Note: the PDK is modified. The flow below ran on ASAP7 with modified .lib files, in which the cells' delays, pin capacitances and power were randomly rescaled. The results are therefore not those of the original ASAP7. The other PDK files (.lef, .gds, wire RC) are unchanged.

## src/rtl/m6809_core_pull_if.sv

```systemverilog
// Bus/handshake bundle for the 6809 stack-pull sequencer.
//   start/ir_in : instruction launch (pulse + opcode)
//   addr/din    : memory read port (din valid the cycle after addr)
//   data_rw_n   : memory direction, always read
//   bus_oe      : sequencer owns the memory bus
//   busy/done   : instruction in progress / one-cycle completion pulse
// Modport master is the sequencer's view; slave is the core/memory view.
interface m6809_core_pull_if;
  logic        start;
  logic [7:0]  ir_in;
  logic [15:0] addr;
  logic        data_rw_n;
  logic        bus_oe;
  logic [7:0]  din;
  logic        busy;
  logic        done;

  modport master (
    input  start, ir_in, din,
    output addr, data_rw_n, bus_oe, busy, done
  );

  modport slave (
    output start, ir_in, din,
    input  addr, data_rw_n, bus_oe, busy, done
  );
endinterface

```

## src/rtl/m6809_core_pull.sv

```systemverilog
// 6809 PULS/PULU sequencer. Fetches the post-byte at PC, then reads the
// selected registers off the S or U stack (lowest post-byte bit first),
// one byte per ADDR/DATA cycle pair, and finally writes back the pointer.
// Ports:
//   clk, reg_reset        : clock, async active-high reset
//   bus                   : start/ir_in launch, memory read port, busy/done
//   pc_in, s_in, u_in     : current PC/S/U, latched at start
//   *_out / *_out_en      : restored register values + one-cycle strobes
module m6809_core_pull (
  input  logic                     clk,
  input  logic                     reg_reset,
  m6809_core_pull_if.master        bus,
  input  logic [15:0]              pc_in,
  input  logic [15:0]              s_in,
  input  logic [15:0]              u_in,
  output logic [7:0]               a_out,
  output logic [7:0]               b_out,
  output logic [7:0]               ccr_out,
  output logic [7:0]               dpr_out,
  output logic [15:0]              x_out,
  output logic [15:0]              y_out,
  output logic [15:0]              s_out,
  output logic [15:0]              u_out,
  output logic [15:0]              pc_out,
  output logic                     a_out_en,
  output logic                     b_out_en,
  output logic                     ccr_out_en,
  output logic                     dpr_out_en,
  output logic                     x_out_en,
  output logic                     y_out_en,
  output logic                     s_out_en,
  output logic                     u_out_en,
  output logic                     pc_out_en
);

  typedef enum logic [2:0] {
    IDLE,
    PB_ADDR,
    PB_DATA,
    BYTE_ADDR,
    BYTE_DATA,
    DONE
  } state_t;

  state_t      state;
  state_t      state_nxt;

  logic        pull_u;     // 1: PULU (U stack), 0: PULS (S stack)
  logic [15:0] pc_w;
  logic [15:0] sp_w;
  logic [7:0]  mask;       // post-byte bits still to be pulled
  logic        lo_phase;   // current 16-bit item is on its lo byte
  logic [7:0]  hi_byte;

  logic        accept;
  logic [2:0]  item;       // lowest pending post-byte bit
  logic        item_wide;
  logic        byte_last;  // this byte completes the current item
  logic [7:0]  mask_clr;

  assign accept = (state == IDLE) && bus.start &&
                  ((bus.ir_in == 8'h35) || (bus.ir_in == 8'h37));

  // Priority encode from the top down so the lowest set bit wins.
  always_comb begin
    item = '0;
    for (int unsigned i = 8; i > 0; i--) begin
      if (mask[i-1]) item = 3'(i - 1);
    end
  end

  // Bits 4..7 (X, Y, other SP, PC) are 16-bit items.
  assign item_wide = item[2];
  assign byte_last = !item_wide || lo_phase;
  assign mask_clr  = mask & ~(8'b1 << item);

  // State register
  always_ff @(posedge clk or posedge reg_reset) begin
    if (reg_reset) state <= IDLE;
    else           state <= state_nxt;
  end

  // Next-state logic
  always_comb begin
    state_nxt = state;
    unique case (state)
      IDLE:      if (accept) state_nxt = PB_ADDR;
      PB_ADDR:   state_nxt = PB_DATA;
      PB_DATA:   state_nxt = (bus.din == 8'h00) ? DONE : BYTE_ADDR;
      BYTE_ADDR: state_nxt = BYTE_DATA;
      BYTE_DATA: state_nxt = (byte_last && (mask_clr == 8'h00)) ? DONE
                                                                : BYTE_ADDR;
      DONE:      state_nxt = IDLE;
      default:   state_nxt = IDLE;
    endcase
  end

  // Datapath registers
  always_ff @(posedge clk or posedge reg_reset) begin
    if (reg_reset) begin
      pull_u   <= 1'b0;
      pc_w     <= '0;
      sp_w     <= '0;
      mask     <= '0;
      lo_phase <= 1'b0;
      hi_byte  <= '0;
    end else begin
      unique case (state)
        IDLE: begin
          if (accept) begin
            pull_u   <= bus.ir_in[1];
            pc_w     <= pc_in;
            sp_w     <= bus.ir_in[1] ? u_in : s_in;
            lo_phase <= 1'b0;
          end
        end
        PB_DATA: mask <= bus.din;
        BYTE_DATA: begin
          sp_w <= sp_w + 16'd1;
          if (byte_last) begin
            mask     <= mask_clr;
            lo_phase <= 1'b0;
          end else begin
            hi_byte  <= bus.din;
            lo_phase <= 1'b1;
          end
        end
        default: ;
      endcase
    end
  end

  assign bus.data_rw_n = 1'b1;

  // Output logic
  always_comb begin
    bus.addr   = '0;
    bus.bus_oe = 1'b0;
    bus.busy   = 1'b0;
    bus.done   = 1'b0;
    a_out      = '0;
    b_out      = '0;
    ccr_out    = '0;
    dpr_out    = '0;
    x_out      = '0;
    y_out      = '0;
    s_out      = '0;
    u_out      = '0;
    pc_out     = '0;
    a_out_en   = 1'b0;
    b_out_en   = 1'b0;
    ccr_out_en = 1'b0;
    dpr_out_en = 1'b0;
    x_out_en   = 1'b0;
    y_out_en   = 1'b0;
    s_out_en   = 1'b0;
    u_out_en   = 1'b0;
    pc_out_en  = 1'b0;

    if (state != IDLE) begin
      bus.bus_oe = 1'b1;
      bus.busy   = 1'b1;
    end

    unique case (state)
      PB_ADDR: bus.addr = pc_w;
      PB_DATA: begin
        bus.addr  = pc_w;
        pc_out    = pc_w + 16'd1;
        pc_out_en = 1'b1;
      end
      BYTE_ADDR: bus.addr = sp_w;
      BYTE_DATA: begin
        bus.addr = sp_w;
        unique case (item)
          3'd0: begin ccr_out = bus.din; ccr_out_en = 1'b1; end
          3'd1: begin a_out   = bus.din; a_out_en   = 1'b1; end
          3'd2: begin b_out   = bus.din; b_out_en   = 1'b1; end
          3'd3: begin dpr_out = bus.din; dpr_out_en = 1'b1; end
          3'd4: if (lo_phase) begin x_out = {hi_byte, bus.din}; x_out_en = 1'b1; end
          3'd5: if (lo_phase) begin y_out = {hi_byte, bus.din}; y_out_en = 1'b1; end
          3'd6: begin
            // Bit 6 is the stack not being pulled from.
            if (lo_phase) begin
              if (pull_u) begin s_out = {hi_byte, bus.din}; s_out_en = 1'b1; end
              else        begin u_out = {hi_byte, bus.din}; u_out_en = 1'b1; end
            end
          end
          3'd7: if (lo_phase) begin pc_out = {hi_byte, bus.din}; pc_out_en = 1'b1; end
          default: ;
        endcase
      end
      DONE: begin
        bus.done = 1'b1;
        if (pull_u) begin u_out = sp_w; u_out_en = 1'b1; end
        else        begin s_out = sp_w; s_out_en = 1'b1; end
      end
      default: ;
    endcase
  end

endmodule

```

## src/flat_wrapper.sv

```systemverilog
// flat-port wrapper written by rule: the top's interface ports become plain ports
module m6809_core_pull_flat 
  (clk, reg_reset, pc_in, s_in, u_in, a_out, b_out, ccr_out, dpr_out, x_out, y_out, s_out, u_out, pc_out, a_out_en, b_out_en, ccr_out_en, dpr_out_en, x_out_en, y_out_en, s_out_en, u_out_en, pc_out_en, bus_start, bus_ir_in, bus_din, bus_addr, bus_data_rw_n, bus_bus_oe, bus_busy, bus_done);
  m6809_core_pull_if bus_i ();
  input  logic clk;
  input  logic reg_reset;
  input  logic [15:0] pc_in;
  input  logic [15:0] s_in;
  input  logic [15:0] u_in;
  output logic [7:0] a_out;
  output logic [7:0] b_out;
  output logic [7:0] ccr_out;
  output logic [7:0] dpr_out;
  output logic [15:0] x_out;
  output logic [15:0] y_out;
  output logic [15:0] s_out;
  output logic [15:0] u_out;
  output logic [15:0] pc_out;
  output logic a_out_en;
  output logic b_out_en;
  output logic ccr_out_en;
  output logic dpr_out_en;
  output logic x_out_en;
  output logic y_out_en;
  output logic s_out_en;
  output logic u_out_en;
  output logic pc_out_en;
  input wire logic [$bits(bus_i.start)-1:0] bus_start;
  input wire logic [$bits(bus_i.ir_in)-1:0] bus_ir_in;
  input wire logic [$bits(bus_i.din)-1:0] bus_din;
  output wire logic [$bits(bus_i.addr)-1:0] bus_addr;
  output wire logic [$bits(bus_i.data_rw_n)-1:0] bus_data_rw_n;
  output wire logic [$bits(bus_i.bus_oe)-1:0] bus_bus_oe;
  output wire logic [$bits(bus_i.busy)-1:0] bus_busy;
  output wire logic [$bits(bus_i.done)-1:0] bus_done;
  assign bus_i.start = bus_start;
  assign bus_i.ir_in = bus_ir_in;
  assign bus_i.din = bus_din;
  assign bus_addr = bus_i.addr;
  assign bus_data_rw_n = bus_i.data_rw_n;
  assign bus_bus_oe = bus_i.bus_oe;
  assign bus_busy = bus_i.busy;
  assign bus_done = bus_i.done;
  m6809_core_pull u_core (.clk(clk), .reg_reset(reg_reset), .bus(bus_i), .pc_in(pc_in), .s_in(s_in), .u_in(u_in), .a_out(a_out), .b_out(b_out), .ccr_out(ccr_out), .dpr_out(dpr_out), .x_out(x_out), .y_out(y_out), .s_out(s_out), .u_out(u_out), .pc_out(pc_out), .a_out_en(a_out_en), .b_out_en(b_out_en), .ccr_out_en(ccr_out_en), .dpr_out_en(dpr_out_en), .x_out_en(x_out_en), .y_out_en(y_out_en), .s_out_en(s_out_en), .u_out_en(u_out_en), .pc_out_en(pc_out_en));
endmodule
```

## config.mk

```make
export PLATFORM = asap7
export DESIGN_NAME = m6809_core_pull_flat
export DESIGN_NICKNAME = d
export VERILOG_FILES = /design/src/rtl/m6809_core_pull_if.sv /design/src/rtl/m6809_core_pull.sv /design/src/flat_wrapper.sv
export SDC_FILE = /design/constraint.sdc
export NUM_CORES = 1
export LEC_CHECK = 0
export BC_NLDM_LIB_FILES = /design/modified/asap7sc7p5t_AO_RVT_FF_nldm_211120.lib /design/modified/asap7sc7p5t_INVBUF_RVT_FF_nldm_220122.lib /design/modified/asap7sc7p5t_OA_RVT_FF_nldm_211120.lib /design/modified/asap7sc7p5t_SIMPLE_RVT_FF_nldm_211120.lib /design/modified/asap7sc7p5t_SEQ_RVT_FF_nldm_220123.lib
export BUFFER_PORTS_ARGS = -buffer_cell BUFx2_ASAP7_75t_R
export CAP_MARGIN = 15
export CORE_MARGIN = 1.2
export CORE_UTILIZATION = 46
export CORNER = BC
export CTS_CLUSTER_DIAMETER = 15
export DETAILED_ROUTE_END_ITERATION = 10
export HOLD_SLACK_MARGIN = 2.0
export PLACE_DENSITY_LB_ADDON = 0.05
export RECOVER_POWER = 50
export SETUP_SLACK_MARGIN = 10.0
export SLEW_MARGIN = 20
export SYNTH_ARGS = -nofsm -noshare
export SYNTH_HDL_FRONTEND = slang
export SYNTH_SLANG_ARGS = --single-unit
```

## constraint.sdc

```tcl
# times in ps, capacitances in fF
create_clock -name clk -period 190 [get_ports clk]
set_input_delay 0 -clock clk [delete_from_list [all_inputs] [get_ports clk]]
set_output_delay 0 -clock clk [all_outputs]
set_load 2 [all_outputs]
```

## asap7_excerpts/config.mk

```make
# From asap7/config.mk (excerpt)
# The design's config.mk overrides what is set with ?=.
export DONT_USE_CELLS          = *x1p*_ASAP7* *xp*_ASAP7*
export DONT_USE_CELLS          += SDF* ICG*
export MIN_ROUTING_LAYER       ?= M2
export MIN_CLK_ROUTING_LAYER   ?= M4
export MAX_ROUTING_LAYER       ?= M7
```

## asap7_excerpts/tech.lef

```lef
# From asap7/lef/asap7_tech_1x_201209.lef (excerpt)
LAYER M2
  TYPE ROUTING ;
  DIRECTION HORIZONTAL ;
  WIDTH 0.018 ;
  PITCH 0.045 0.036 ;
END M2
LAYER M3
  TYPE ROUTING ;
  DIRECTION VERTICAL ;
  PITCH 0.036 ;
  WIDTH 0.018 ;
END M3
LAYER M4
  TYPE ROUTING ;
  DIRECTION HORIZONTAL ;
  PITCH 0.048 ;
  WIDTH 0.024 ;
END M4
LAYER M5
  TYPE ROUTING ;
  DIRECTION VERTICAL ;
  PITCH 0.048 ;
  WIDTH 0.024 ;
END M5
LAYER M6
  TYPE ROUTING ;
  DIRECTION HORIZONTAL ;
  PITCH 0.064 ;
  WIDTH 0.032 ;
END M6
LAYER M7
  TYPE ROUTING ;
  DIRECTION VERTICAL ;
  PITCH 0.064 ;
  WIDTH 0.032 ;
  TYPE ROUTING ;
  DIRECTION VERTICAL ;
END M7
# From asap7/lef/asap7sc7p5t_28_R_1x_220121a.lef (excerpt)
SITE asap7sc7p5t
  CLASS CORE ;
  SIZE 0.054 BY 0.270 ;
END asap7sc7p5t
```

## asap7_excerpts/setRC.tcl

```tcl
# From asap7/setRC.tcl (excerpt)
# kohm/um and fF/um, for estimates until the routed wires are extracted.
set_layer_rc -layer M2 -resistance 4.62311E-02 -capacitance 1.84542E-01
set_layer_rc -layer M3 -resistance 3.63251E-02 -capacitance 1.53955E-01
set_layer_rc -layer M4 -resistance 2.03083E-02 -capacitance 1.89434E-01
set_layer_rc -layer M5 -resistance 1.93005E-02 -capacitance 1.71593E-01
set_layer_rc -layer M6 -resistance 1.18619E-02 -capacitance 1.76146E-01
set_layer_rc -layer M7 -resistance 1.25311E-02 -capacitance 1.47030E-01
set_wire_rc -signal -resistance 3.23151E-02 -capacitance 1.73323E-01
set_wire_rc -clock -resistance 5.13971E-02 -capacitance 1.44549E-01
```

## asap7_excerpts/modified/cells.lib

```liberty
/* modified .lib: these are not the original PDK's values */
/* An excerpt, not the whole library; the values are the modified ones that the flow read. It holds,
   for a selection of cell families, the type with the most instances after synthesis of run 1. Some
   cells of the worst setup path after synthesis of run 1 are included. Some of that path's arcs
   have their delay table, with only the index points near the path's slews and loads. Where several
   tables fit an arc's edges, the slowest sets its delay; tables that set no delay on this path are
   left out. The other tables are samples, cut to their first index points. Units and nominal
   conditions, the same in each file, are given once. Everything else is left out. */
/* /design/modified/asap7sc7p5t_AO_RVT_FF_nldm_211120.lib (modified) */
library (asap7sc7p5t_AO_RVT_FF_nldm_211120) {
  delay_model : table_lookup;
  capacitive_load_unit (1,ff);
  leakage_power_unit : "1pW";
  time_unit : "1ps";
  voltage_unit : "1V";
  nom_voltage : 0.77;
  lu_table_template (delay_template_7x7_x1) {
    variable_1 : input_net_transition;
    variable_2 : total_output_net_capacitance;
  }
  cell (AO21x1_ASAP7_75t_R) {
    area : 0.08748;
    leakage_power () {
      value : 106.62;
    }
    pin (Y) {
      direction : output;
      function : "(A1 * A2) + (B)";
      timing () {
        related_pin : "A2";
        timing_sense : positive_unate;
        timing_type : combinational;
        cell_fall (delay_template_7x7_x1) {
          index_1 ("5, 10");
          index_2 ("0.72, 1.44");
          values ( \
            "16.6302, 19.3001", \
            "18.3206, 20.9802" \
          );
        }
      }
    }
    pin (A1) {
      direction : input;
      capacitance : 0.607608;
    }
    pin (A2) {
      direction : input;
      capacitance : 0.62149;
    }
    pin (B) {
      direction : input;
      capacitance : 0.621774;
    }
  }
  cell (AOI22x1_ASAP7_75t_R) {
    area : 0.1458;
    pin (Y) {
      direction : output;
      function : "(!A1 * !B1) + (!A1 * !B2) + (!A2 * !B1) + (!A2 * !B2)";
      timing () {
        related_pin : "A2";
        timing_sense : negative_unate;
        timing_type : combinational;
        when : "(A1 * !B1 * B2)";
        cell_rise (delay_template_7x7_x1) {
          index_1 ("5, 10, 20");
          index_2 ("0.72, 1.44");
          values ( \
            "10.2813, 12.6862", \
            "12.108, 14.3802", \
            "15.1466, 18.0264" \
          );
        }
      }
    }
    pin (A1) {
      direction : input;
      capacitance : 1.17493;
    }
    pin (A2) {
      direction : input;
      capacitance : 1.30826;
    }
    pin (B1) {
      direction : input;
      capacitance : 1.08113;
    }
    pin (B2) {
      direction : input;
      capacitance : 1.22359;
    }
  }
}
/* /design/modified/asap7sc7p5t_INVBUF_RVT_FF_nldm_220122.lib (modified) */
library (asap7sc7p5t_INVBUF_RVT_FF_nldm_211120) {
  lu_table_template (delay_template_7x7_x1) {
    variable_1 : input_net_transition;
    variable_2 : total_output_net_capacitance;
  }
  cell (BUFx2_ASAP7_75t_R) {
    area : 0.0729;
    leakage_power () {
      value : 174.827;
    }
    pin (Y) {
      direction : output;
      function : "A";
      timing () {
        related_pin : "A";
        timing_sense : positive_unate;
        timing_type : combinational;
        cell_fall (delay_template_7x7_x1) {
          index_1 ("5, 10, 20");
          index_2 ("2.88, 5.76");
          values ( \
            "14.5131, 18.0615", \
            "16.0379, 19.5591", \
            "18.9528, 22.4765" \
          );
        }
      }
    }
    pin (A) {
      direction : input;
      capacitance : 0.530879;
    }
  }
  cell (INVx1_ASAP7_75t_R) {
    area : 0.04374;
    leakage_power () {
      value : 48.5981;
    }
    pin (Y) {
      direction : output;
      function : "!A";
      timing () {
        related_pin : "A";
        timing_sense : negative_unate;
        timing_type : combinational;
        cell_rise (delay_template_7x7_x1) {
          index_1 ("5, 10");
          index_2 ("0.72, 1.44, 2.88");
          values ( \
            "3.29476, 4.54755, 7.0007", \
            "4.23236, 5.61434, 8.05645" \
          );
        }
      }
    }
    pin (A) {
      direction : input;
      capacitance : 0.587996;
    }
  }
}
/* /design/modified/asap7sc7p5t_OA_RVT_FF_nldm_211120.lib (modified) */
library (asap7sc7p5t_OA_RVT_FF_nldm_211120) {
  lu_table_template (delay_template_7x7_x1) {
    variable_1 : input_net_transition;
    variable_2 : total_output_net_capacitance;
  }
  cell (OA21x2_ASAP7_75t_R) {
    area : 0.10206;
    leakage_power () {
      value : 219.027;
    }
    pin (Y) {
      direction : output;
      function : "(A1 * B) + (A2 * B)";
      timing () {
        related_pin : "A1";
        timing_sense : positive_unate;
        timing_type : combinational;
        cell_rise (delay_template_7x7_x1) {
          index_1 ("5, 10, 20");
          index_2 ("1.44, 2.88");
          values ( \
            "14.5177, 16.8666", \
            "15.8742, 18.2237", \
            "18.4751, 20.8004" \
          );
        }
      }
    }
    pin (A1) {
      direction : input;
      capacitance : 0.636908;
    }
    pin (A2) {
      direction : input;
      capacitance : 0.667945;
    }
    pin (B) {
      direction : input;
      capacitance : 0.655411;
    }
  }
}
/* /design/modified/asap7sc7p5t_SIMPLE_RVT_FF_nldm_211120.lib (modified) */
library (asap7sc7p5t_SIMPLE_RVT_FF_nldm_250407) {
  lu_table_template (delay_template_7x7) {
    variable_1 : input_net_transition;
    variable_2 : total_output_net_capacitance;
  }
  power_lut_template (power_template_7x7) {
    variable_1 : input_transition_time;
    variable_2 : total_output_net_capacitance;
  }
  cell (AND3x1_ASAP7_75t_R) {
    area : 0.08748;
    cell_leakage_power : 83.827;
    leakage_power () {
      value : 83.827;
    }
    pin (Y) {
      direction : output;
      function : "(A * B * C)";
      timing () {
        related_pin : "A";
        timing_sense : positive_unate;
        timing_type : combinational;
        cell_rise (delay_template_7x7) {
          index_1 ("5, 10, 20");
          index_2 ("0.72, 1.44, 2.88");
          values ( \
            "11.0637, 12.8619, 15.9323", \
            "11.9458, 13.7339, 16.7996", \
            "13.6942, 15.4917, 18.567" \
          );
        }
      }
      internal_power () {
        related_pin : "C";
        rise_power (power_template_7x7) {
          index_1 ("5, 10, 20");
          index_2 ("0.72, 1.44");
          values ( \
            "0.235381, 0.241773", \
            "0.228441, 0.234764", \
            "0.222001, 0.226138" \
          );
        }
      }
    }
    pin (A) {
      direction : input;
      capacitance : 0.529191;
    }
    pin (B) {
      direction : input;
      capacitance : 0.496082;
    }
    pin (C) {
      direction : input;
      capacitance : 0.522788;
    }
  }
  cell (MAJx2_ASAP7_75t_R) {
    area : 0.13122;
    cell_leakage_power : 285.947;
    leakage_power () {
      value : 285.947;
    }
    pin (Y) {
      direction : output;
      function : "(A * B) + (A * C) + (B * C)";
      timing () {
        related_pin : "A";
        timing_sense : positive_unate;
        timing_type : combinational;
        cell_rise (delay_template_7x7) {
          index_1 ("5, 10");
          index_2 ("1.44, 2.88, 5.76");
          values ( \
            "14.7363, 17.0162, 20.9165", \
            "16.0171, 18.2934, 22.1842" \
          );
        }
      }
    }
    pin (A) {
      direction : input;
      capacitance : 0.798708;
    }
    pin (B) {
      direction : input;
      capacitance : 1.51335;
    }
    pin (C) {
      direction : input;
      capacitance : 1.30324;
    }
  }
  cell (NAND2x1_ASAP7_75t_R) {
    area : 0.08748;
    cell_leakage_power : 150.427;
    leakage_power () {
      value : 150.427;
    }
    pin (Y) {
      direction : output;
      function : "(!A) + (!B)";
      timing () {
        related_pin : "A";
        timing_sense : negative_unate;
        timing_type : combinational;
        cell_rise (delay_template_7x7) {
          index_1 ("5, 10");
          index_2 ("0.72, 1.44, 2.88");
          values ( \
            "5.27336, 6.6349, 9.28152", \
            "6.38791, 7.75758, 10.4222" \
          );
        }
      }
      internal_power () {
        related_pin : "B";
        rise_power (power_template_7x7) {
          index_1 ("5, 10, 20");
          index_2 ("0.72, 1.44");
          values ( \
            "0.295251, 0.322805", \
            "0.269286, 0.293192", \
            "0.260107, 0.274408" \
          );
        }
      }
    }
    pin (A) {
      direction : input;
      capacitance : 1.25162;
    }
    pin (B) {
      direction : input;
      capacitance : 1.25344;
    }
  }
  cell (NOR2x1_ASAP7_75t_R) {
    area : 0.08748;
    cell_leakage_power : 64.6808;
    leakage_power () {
      value : 64.6808;
    }
    pin (Y) {
      direction : output;
      function : "(!A * !B)";
      timing () {
        related_pin : "A";
        timing_sense : negative_unate;
        timing_type : combinational;
        cell_rise (delay_template_7x7) {
          index_1 ("5, 10");
          index_2 ("0.72, 1.44, 2.88");
          values ( \
            "5.4229, 6.93272, 9.88574", \
            "6.39697, 7.95498, 10.9228" \
          );
        }
      }
    }
    pin (A) {
      direction : input;
      capacitance : 0.958707;
    }
    pin (B) {
      direction : input;
      capacitance : 0.971687;
    }
  }
  cell (OR3x1_ASAP7_75t_R) {
    area : 0.08748;
    cell_leakage_power : 99.7452;
    leakage_power () {
      value : 99.7452;
    }
    pin (Y) {
      direction : output;
      function : "(A) + (B) + (C)";
      timing () {
        related_pin : "C";
        timing_sense : positive_unate;
        timing_type : combinational;
        cell_fall (delay_template_7x7) {
          index_1 ("10, 20, 40");
          index_2 ("0.72, 1.44");
          values ( \
            "17.744, 19.9508", \
            "19.2083, 21.405", \
            "21.4022, 23.6714" \
          );
        }
      }
    }
    pin (A) {
      direction : input;
      capacitance : 0.555641;
    }
    pin (B) {
      direction : input;
      capacitance : 0.521209;
    }
    pin (C) {
      direction : input;
      capacitance : 0.549328;
    }
  }
  cell (OR5x1_ASAP7_75t_R) {
    area : 0.11664;
    pin (Y) {
      direction : output;
      function : "(A) + (B) + (C) + (D) + (E)";
      timing () {
        related_pin : "E";
        timing_sense : positive_unate;
        timing_type : combinational;
        cell_fall (delay_template_7x7) {
          index_1 ("10, 20, 40");
          index_2 ("0.72, 1.44, 2.88");
          values ( \
            "27.8158, 30.5395, 34.9793", \
            "29.0665, 31.7925, 36.226", \
            "31.1114, 33.85, 38.2881" \
          );
        }
      }
    }
    pin (A) {
      direction : input;
      capacitance : 0.482239;
    }
    pin (B) {
      direction : input;
      capacitance : 0.444106;
    }
    pin (C) {
      direction : input;
      capacitance : 0.442403;
    }
    pin (D) {
      direction : input;
      capacitance : 0.442748;
    }
    pin (E) {
      direction : input;
      capacitance : 0.477402;
    }
  }
  cell (TIEHIx1_ASAP7_75t_R) {
    area : 0.04374;
    cell_leakage_power : 1.6778;
    leakage_power () {
      value : 1.6778;
    }
    pin (H) {
      direction : output;
      function : "1";
    }
  }
  cell (XOR2x2_ASAP7_75t_R) {
    area : 0.16038;
    cell_leakage_power : 198.727;
    leakage_power () {
      value : 198.727;
    }
    pin (Y) {
      direction : output;
      function : "(A * !B) + (!A * B)";
      timing () {
        related_pin : "A";
        timing_sense : non_unate;
        timing_type : combinational;
        cell_rise (delay_template_7x7) {
          index_1 ("5, 10");
          index_2 ("1.44, 2.88, 5.76");
          values ( \
            "23.7056, 26.3587, 30.875", \
            "25.2114, 27.8687, 32.3841" \
          );
        }
      }
    }
    pin (A) {
      direction : input;
      capacitance : 1.1452;
    }
    pin (B) {
      direction : input;
      capacitance : 1.244;
    }
  }
}
/* /design/modified/asap7sc7p5t_SEQ_RVT_FF_nldm_220123.lib (modified) */
library (asap7sc7p5t_SEQ_RVT_FF_nldm_220123) {
  lu_table_template (delay_template_7x7) {
    variable_1 : input_net_transition;
    variable_2 : total_output_net_capacitance;
  }
  power_lut_template (passive_power_template_7x1) {
    variable_1 : input_transition_time;
  }
  cell (DFFASRHQNx1_ASAP7_75t_R) {
    area : 0.37908;
    leakage_power () {
      value : 280.286;
    }
    pin (QN) {
      direction : output;
      function : "IQN";
      timing () {
        related_pin : "CLK";
        timing_sense : non_unate;
        timing_type : rising_edge;
        cell_fall (delay_template_7x7) {
          index_1 ("5, 10");
          index_2 ("2.88, 5.76");
          values ( \
            "45.3539, 54.6982", \
            "46.8457, 56.1872" \
          );
        }
      }
    }
    pin (CLK) {
      direction : input;
      capacitance : 0.467931;
      internal_power () {
        when : "(!D * !RESETN * !SETN * !QN)";
        rise_power (passive_power_template_7x1) {
          index_1 ("5, 10");
          values ( \
            "0.30105, 0.296694" \
          );
        }
      }
    }
    pin (D) {
      direction : input;
      capacitance : 0.579789;
    }
    pin (RESETN) {
      direction : input;
      capacitance : 0.746705;
    }
    pin (SETN) {
      direction : input;
      capacitance : 1.08295;
    }
    ff (IQN,IQNN) {
      clear : "!SETN";
      clocked_on : "CLK";
      next_state : "!D";
      preset : "!RESETN";
    }
  }
}
```

Results with the modified .lib:
======== The excerpt's cells in the synthesized netlist of run 1 ========
cells by type
  library cell                   number  area (µm²)
  BUFx2                          65      4.738
  NAND2x1                        59      5.161
  AND3x1                         58      5.074
  DFFASRHQNx1                    53      20.091
  OA21x2                         40      4.082
  AO21x1                         37      3.237
  INVx1                          35      1.531
  OR3x1                          15      1.312
  OR5x1                          8       0.933
  NOR2x1                         8       0.700
  AOI22x1                        5       0.729
  XOR2x2                         4       0.642
  MAJx2                          1       0.131
  TIEHIx1                        1       0.044
  types not in the excerpt (18)  179     20.106
  total                          568     68.511

======== Worst setup path after synthesis of run 1, arc by arc ========
Ideal clock, no wire load.
start of the path
  path kind ............................... register -> register
  launch clock arrival .................... 0.0 ps
arcs
  library cell  timing arc  transitions   input slew (ps)  load capacitance (fF)  cell delay (ps)
  DFFASRHQNx1   CLK -> QN   rise -> fall  0.0              3.46                   45.7
  OR5x1         E -> Y      fall -> fall  28.7             2.58                   36.2
  OR5x1         E -> Y      fall -> fall  18.3             1.07                   30.2
  BUFx2         A -> Y      fall -> fall  11.6             5.76                   20.0
  OR3x1         C -> Y      fall -> fall  16.1             1.29                   20.4
  AO21x1        A2 -> Y     fall -> fall  9.8              1.31                   20.4
  AOI22x1       A2 -> Y     fall -> rise  12.6             0.58                   12.4
end of the path
  arrival time ............................ 185.4 ps
  data required time ...................... 174.9 ps
  slack ................................... -10.4 ps

Results with the modified .lib:
==> impl_results.md, run 1 <==
- Pwr dens: 30,780 nW/um^2
- Worst relative slew slack: ~72%
- Vias in the first global route: roughly 7,300
- CP top delay family: simple AND/OR/NAND/NOR gates
- Drt pass-1 iters: 4
- Wirelength per Cell: ~2.6 um
- Period minus WS final: ~230 ps
- Core Region: roughly 140 um^2
- Routed wl M4: 460 um
- Final period utilization: 122.3%
- Setup crit start kind: register
- Worst-case reg-to-reg path depth: 5
- Final cell count without fillers: roughly 1,100
- Maximum vdd drop: about 9.4 mV
- Worst path max stage delay: 44 ps
- Via count: 8,272
- Unique masters post-synth: 32
- Placed Cells: between 900 and 1,000
- Reg2Reg Setup Slack: between 0.6 and 0.7 ps
- Worst Clk Skew: 3.199 ps
- WP data required: roughly 190 ps
- DRC: 0
- Cell Area, Synth: around 69 um^2
- Final WL: between 2000 and 3000 um
- Final slew viol count: 0
- Area grow syn2layout: 64.42%
- Synthesized flop and latch total: between 50 and 60
- Register Area: roughly 20 um^2
- # nets final: about 1,100
- Crit-path max FO: 4
- Die Y-Extent: ~15 um
- Syn Inst Count: around 570
- Status: finished, violations left
- RSZ-0062 raised after global routing: true
- Vias per inst: 7.513
- Setup crit end kind: output pin
- CTS root buffer: BUFx4
- Worst skew pair latency: around 42 ps
- Final setup fails: 137
- Worst-Margin Slew: 90.02 ps
- Multi-input gate area: between 40 and 50 um^2
- Hold Slack: 3.035 ps
- Failing checks: setup timing
- Hpwl dp: 1731 um
- Worst hold-check path type: input port to register
- DR WL M3: 1382 um
- Initial core utilization: roughly 47%
- Ant. Diodes: 0
- Commonest cells after routing, fill and taps aside: BUFx3 (197), BUFx2 (192), AND3x1 (54), TIEHIx1 (54)
- Setup Crit Path Kind: register to output pin
- Gpl congestion: between 0.6 and 0.7
- Die X: 14.60 um
- Crit-path cells: OR5x1, OR4x1, OR4x1, XOR2x2, AO22x2, BUFx3
- Fill cells: 705
- CTS tree: built
- Maximum clock path buffer count: 2
- Worst path arrival time: 232 ps
- M2 WL: approximately 810 um
- Reg2Reg Capture Point: u_core.sp_w[15]
- Clock Sinks: 53
- WP depth: 6
- Clk slew on worst S/H paths: between 20 and 25 ps
- Input/output buffers: about 210
- Lkg Pwr: 0.1424 uW
- FMAX: roughly 4300 MHz
- All-Layer GR Usage: between 10% and 20%
- First-pass GRT wire length: between 3000 and 4000 um
- H-tree depth: 2
- Bufs and invs on worst path: 1
- Launch point of the worst path: u_core.pc_w[4]
- Total CTS buffers: 5
- Worst setup margin: -42.31 ps
- Post-DRT Antenna Nets: 0
- CP endpoint: pc_out[15]
- CP max stage cell: DFFASRHQNx1
- Maxcap violations: 0
- Largest net degree at the start of global routing: 36
- Seq/Total Area, Yosys: ~29%
- Die area: 213.3 um^2
- Grt ovf: 0
- Dpl ws: about 0.63 ps
- Hold depth: 6
- Yosys warning total: 1
- Most Frequent Cell on Critical Path: OR4x1
- Reg2reg start: u_core.sp_w[0]
- Share of cells above drive strength 1: approximately 59%
- DR iter-0 viols: between 200 and 250
- Most common cell after layout, fill and taps aside: BUFx3
- Final Hold Vio Count: 0
- Std-Cell Rows: 44
- IO Pins: ~210
- Synthesized area per cell: roughly 0.12 um^2
[state kept, by name (all words and copies together) (netlist names)]
signal           cells
u_core.state         3
u_core.lo_phase      1
u_core.mask          8
u_core.sp_w         16
u_core.pc_w         16
u_core.pull_u        1
u_core.hi_byte       8
[power by group]
part,switching [uW],internal [uW],total (uW)
clock network,137,75.4,213
registers,138,541,679
logic,1480,1090,2580
total,1760,1710,3470
[cell type report]
| class | count | area share, % |
|---|---|---|
| flip-flops and latches | 53 | 17.84 |
| tie cells | 54 | 2.097 |
| inverters | 35 | 1.385 |
| repair buffers | 442 | 34.92 |
| well taps | 88 | 2.278 |
| clock buffers | 7 | 0.8413 |
| multi-input cells | 422 | 40.64 |
[worst min-delay path by stage]
stage / start / to / slack (ps)
after floorplan: pc_in[2] / u_core.pc_w[2] / 4
after global placement: pc_in[7] / u_core.pc_w[7] / 15
after detailed placement: pc_in[6] / u_core.pc_w[6] / 15
after CTS: u_in[2] / u_core.sp_w[2] / 2
after global routing: u_in[2] / u_core.sp_w[2] / 3
final: u_in[2] / u_core.sp_w[2] / 3
[Yosys cell counts (all sizes together)]
library cell	instances	area [um^2]
AND3	58	5.074
OA21	40	4.082
OAI21	8	0.9331
XOR2	4	0.6415
OAI22	28	4.082
TIEHI	1	0.04374
AOI21	5	0.5832
DFFASRHQN	53	20.09
AND5	1	0.1166
OA211	6	0.6998
OA22	3	0.4374
BUF	68	5.088
AND4	11	1.123
MAJ	1	0.1312
OR4	10	1.021
OR5	8	0.9331
AOI22	5	0.7290
OR2	13	1.137
INV	35	1.531
AO31	1	0.2333
AO221	4	0.5832
AO22	7	0.9331
AND2	46	4.024
OR3	15	1.312
AO21	37	3.237
NOR2	8	0.6998
AO32	33	3.849
NAND2	59	5.161
[cells by family (layout without fill, tap and decap cells)]
group,after synthesis,count (layout),synth area share (%)
AO/OA/AOI/OAI,177,179,29.75
XOR/XNOR,4,4,0.9364
adder cells (fa/ha/maj),1,1,0.1915
buffers and inverters,103,484,9.662
flip-flops,53,53,29.33
other,1,54,0.06384
AND/OR/NAND/NOR,229,238,30.07
[worst min-delay path: stages]
cell and delay, ps:
BUFx2 10, AND2x2 9, AOI21x1 6, BUFx2 12
OA211x2 16, NOR2x1 6
[metrics by stage]
stage	power [uW]	setup TNS [ps]	utilization [%]	cell area, um^2
floorplan	2170	-5.980	-	70.95
global placement	2654	0	61.27	88.44
detailed placement	2664	0	61.27	88.44
CTS	3302	-2468	74.91	108.1
global route	3559	-4131	78.04	112.6
finish	3468	-3558	78.04	112.6
[metal layers]
metal  vias to the layer above  global-route usage [%]  share of wire, %
M1                        2897                       -                 -
M2                        4320                   31.18                29
M3                         893                   30.95                49
M4                         157                   5.438                16
M5                           5                   4.528               5.5
M6                           0                       0              0.32
M7                           -                       0                 0
[what timing repair did]
action,in CTS,in global routing
endpoints found under the hold margin,69,0
hold buffers,122,0
setup buffers,36,17
gates resized for setup,210,62
setup endpoints to repair,138,165
gates cloned,13,9
pin swaps,72,61
Power figures use the tool's default switching activity.
==> inputs of run 2 (changes only) <==
CORE_UTILIZATION = 51   (was 46)
clock period = 220 ps   (was 190 ps; I/O delays follow)
Results with the modified .lib:
==> run 2 against run 1 <==
The flow still finishes with violations (setup timing). Sequential power fell by 9.7%. Design area fell by 8.8%. Setup slack improved by 35 ps. Power fell by 22%. Worst hold slack got worse by 0.44 ps. Critical path depth rose by 1. Clock skew fell by 0.15 ps. Clock-buffer cell count rose by 1. Final cell count fell by 5.9%. Clock power fell by 18%. Sequential cell count did not move. Via count fell by 6.6%. Critical endpoint is now x_out[11]. Largest power group unchanged.
==> impl_results.md, run 2 (same netlist as run 1, synthesis figures left out) <==
- Gpl congestion: 0.6197 (+0.85%)
- Utilization after layout: 78.78% (+0.74 points)
- Share of cells above drive strength 1: 55.46% (-3.9 points)
- Vias in the first global route: 6,735 (-7.2%)
- Combinational power share: 70.7% (-3.6 points)
- Core Region: 130.4 um^2 (-9.6%)
- Psw: 1392 uW (-21%)
- Worst hold-check path type: input port to register
- Internal Power: 1299 uW (-24%)
- Worst Clk Skew: 3.053 ps (-0.1464 ps)
- WP data required: 220 ps (+30 ps)
- CP max stage cell: DFFASRHQNx1
- Period minus WS final: between 200 and 250 ps
- Hold Slack: 2.596 ps (-0.4388 ps)
- Worst-Margin Slew: 170.9 ps (+80.84 ps)
- Setup crit end kind: output pin
- Setup Crit Path Kind: register to output pin
- CTS tree: built
- Worst skew pair latency: 41 ps (about the same)
- Final setup fails: 52 (-62%)
- Hpwl dp: 1645 um (-4.9%)
- All-Layer GR Usage: 14.35% (-0.51 points)
- RSZ-0062 raised after global routing: true
- Sum Neg Setup Slack: -249.0 ps (+3309 ps)
- Worst setup margin: -7.238 ps (+35.07 ps)
- Failing checks: setup timing
- Total CTS buffers: 5 (unchanged)
- Maximum clock path buffer count: 2 (unchanged)
- DR WL M3: 1138 um (-18%)
- Most common cell after layout, fill and taps aside: BUFx2
- DR iter-0 viols: 213 (-14%)
- Largest net degree at the start of global routing: 54 (+50%)
- Die area: 195.7 um^2 (-8.2%)
- Std-Cell Rows: 42 (-4.5%)
- First-pass GRT wire length: 3591 um (-9.4%)
- Lkg Pwr: 0.1184 uW (-17%)
- Initial core utilization: 52.53% (+5.1 points)
- Pwr dens: 26,180 nW/um^2 (-15%)
- Post-DRT Antenna Nets: 0 (unchanged)
- Final slew viol count: 0 (unchanged)
- Switching Share: 51.72% (+0.99 points)
- Ant. Diodes: 0 (unchanged)
- Setup crit start kind: register
- Grt ovf: 0 (unchanged)
- Worst relative slew slack: 46.61% (-25 points)
- Status: finished, violations left
- Seq pwr share: 22.8% (+3.2 points)
- Die X: 13.99 um (-4.2%)
- Dpl ws: 15.54 ps (+14.90 ps)
- IO Pins: 208 (unchanged)
- Maxcap violations: 0 (unchanged)
- Die Y-Extent: 13.99 um (-4.2%)
- Clock Sinks: 53 (unchanged)
- Crit-path cells: BUFx2, AO21x1, OA21x2, AO21x2, BUFx6f, AND3x1, BUFx3
- Worst path arrival time: 227 ps (-5 ps)
- Drt pass-1 iters: 4 (unchanged)
- H-tree depth: 2 (unchanged)
- Worst path max stage delay: 52 ps (+8 ps)
- Input/output buffers: 206 (unchanged)
- Maximum vdd drop: 9.137 mV (-2.6%)
- FMAX: between 4000 and 5000 MHz
- Final Hold Vio Count: 0 (unchanged)
- M2 WL: 709 um (-12%)
- Routed wl M4: 464 um (+0.87%)
- DRC: 0 (unchanged)
- CTS root buffer: BUFx4
- Final WL: 2440 um (-13%)
- Clock power frac: 6.5% (+0.4 points)
- Wirelength per Cell: 2.355 um (-7.9%)
- Commonest cells after routing, fill and taps aside: BUFx2 (224), BUFx3 (143), NAND2x1 (56)
- Area grow syn2layout: 49.99%
- Vias per inst: 7.457 (-0.75%)
- Via count: 7,725 (-6.6%)
- Crit-path max FO: 7 (+3)
- Clk slew on worst S/H paths: 21 ps (about the same)
- Regs by FF count: u_core.pc_w x16, u_core.sp_w x16
- Final period utilization: 103.3%
- # nets final: 1,018 (-5.7%)
[run 2: cell count changes in the layout (fill, tap and decap cells not counted), moves of 4 or more]
| cell | previous run | this run |
|---|---|---|
| AND2x4 | 24 | 5 |
| BUFx2 | 192 | 224 |
| AO22x1 | 2 | 6 |
| AND2x2 | 24 | 41 |
| BUFx6f | 46 | 18 |
| AND3x4 | 4 | 0 |
| BUFx3 | 197 | 143 |
| NAND2x2 | 7 | 3 |
| AO22x2 | 5 | 1 |
[run 2: through the flow]
step | power [uW] | cell area [um^2] | std cells
2_1_floorplan | 1871 | 70.83 | 621
3_3_place_gp | 2199 | 86.07 | 875
4_1_cts | 2554 | 98.60 | 1006
6_report | 2691 | 102.8 | 1036
3_5_place_dp | 2211 | 86.07 | 875
5_1_grt | 2769 | 102.8 | 1036
[run 2: final timing paths]
kind                                      start         endpoint  cells after the start  slack (ps)
worst max register to register  u_core.state[2]   u_core.pc_w[8]                      7           7
min in group asynchronous             reg_reset   u_core.pc_w[9]                      5          17
worst max-delay path             u_core.mask[3]        x_out[11]                      7          -7
worst min-delay path                   pc_in[9]   u_core.pc_w[9]                      5           3
worst min register to register  u_core.lo_phase  u_core.lo_phase                      1          40
max in group asynchronous             reg_reset  u_core.sp_w[14]                      5         161
[run 2: area by class of cell]
class	instances	area, um^2
Inverter	35	1.531
Tie cell	54	2.362
Multi-Input combinational cell	415	43.36
Clock buffer	8	0.9769
Tap cell	84	2.449
Sequential cell	53	20.09
Fill cell	664	27.67
Timing Repair Buffer	387	31.99
[run 2: layer usage]
layer	vias up	global-route usage [%]	share of wire [%]
M1	2769	-	-
M2	3942	31.08	29
M3	881	28.52	47
M4	133	6.103	19
M5	0	4.508	5.2
M6	0	0	0
M7	-	0	0
[run 2: what timing repair did]
item | CTS | global route
pin swaps | 59 | 19
setup buffers | 15 | 24
endpoints found under the hold margin | 98 | 0
hold buffers | 102 | 0
endpoints found under the setup margin | 110 | 126
cloned | 6 | 6
gates resized for setup | 98 | 49
[run 2: power groups by stage]
stage / Clock (uW) / Combinational [uW] / Sequential [uW]
final: 175 / 1900 / 613
after global routing: 184 / 1970 / 619
after CTS: 175 / 1760 / 624
after detailed placement: 0 / 1570 / 643
after global placement: 0 / 1560 / 641
after floorplan: 0 / 1280 / 594
[run 2: worst max-delay path: cells and delay by family, from the launching register on]
kind	cells	cell delay [ps]
and+or+nand+nor	1	9
AOI/OAI and AO/OA	3	74
buffers and inverters	3	48
DFF	1	52
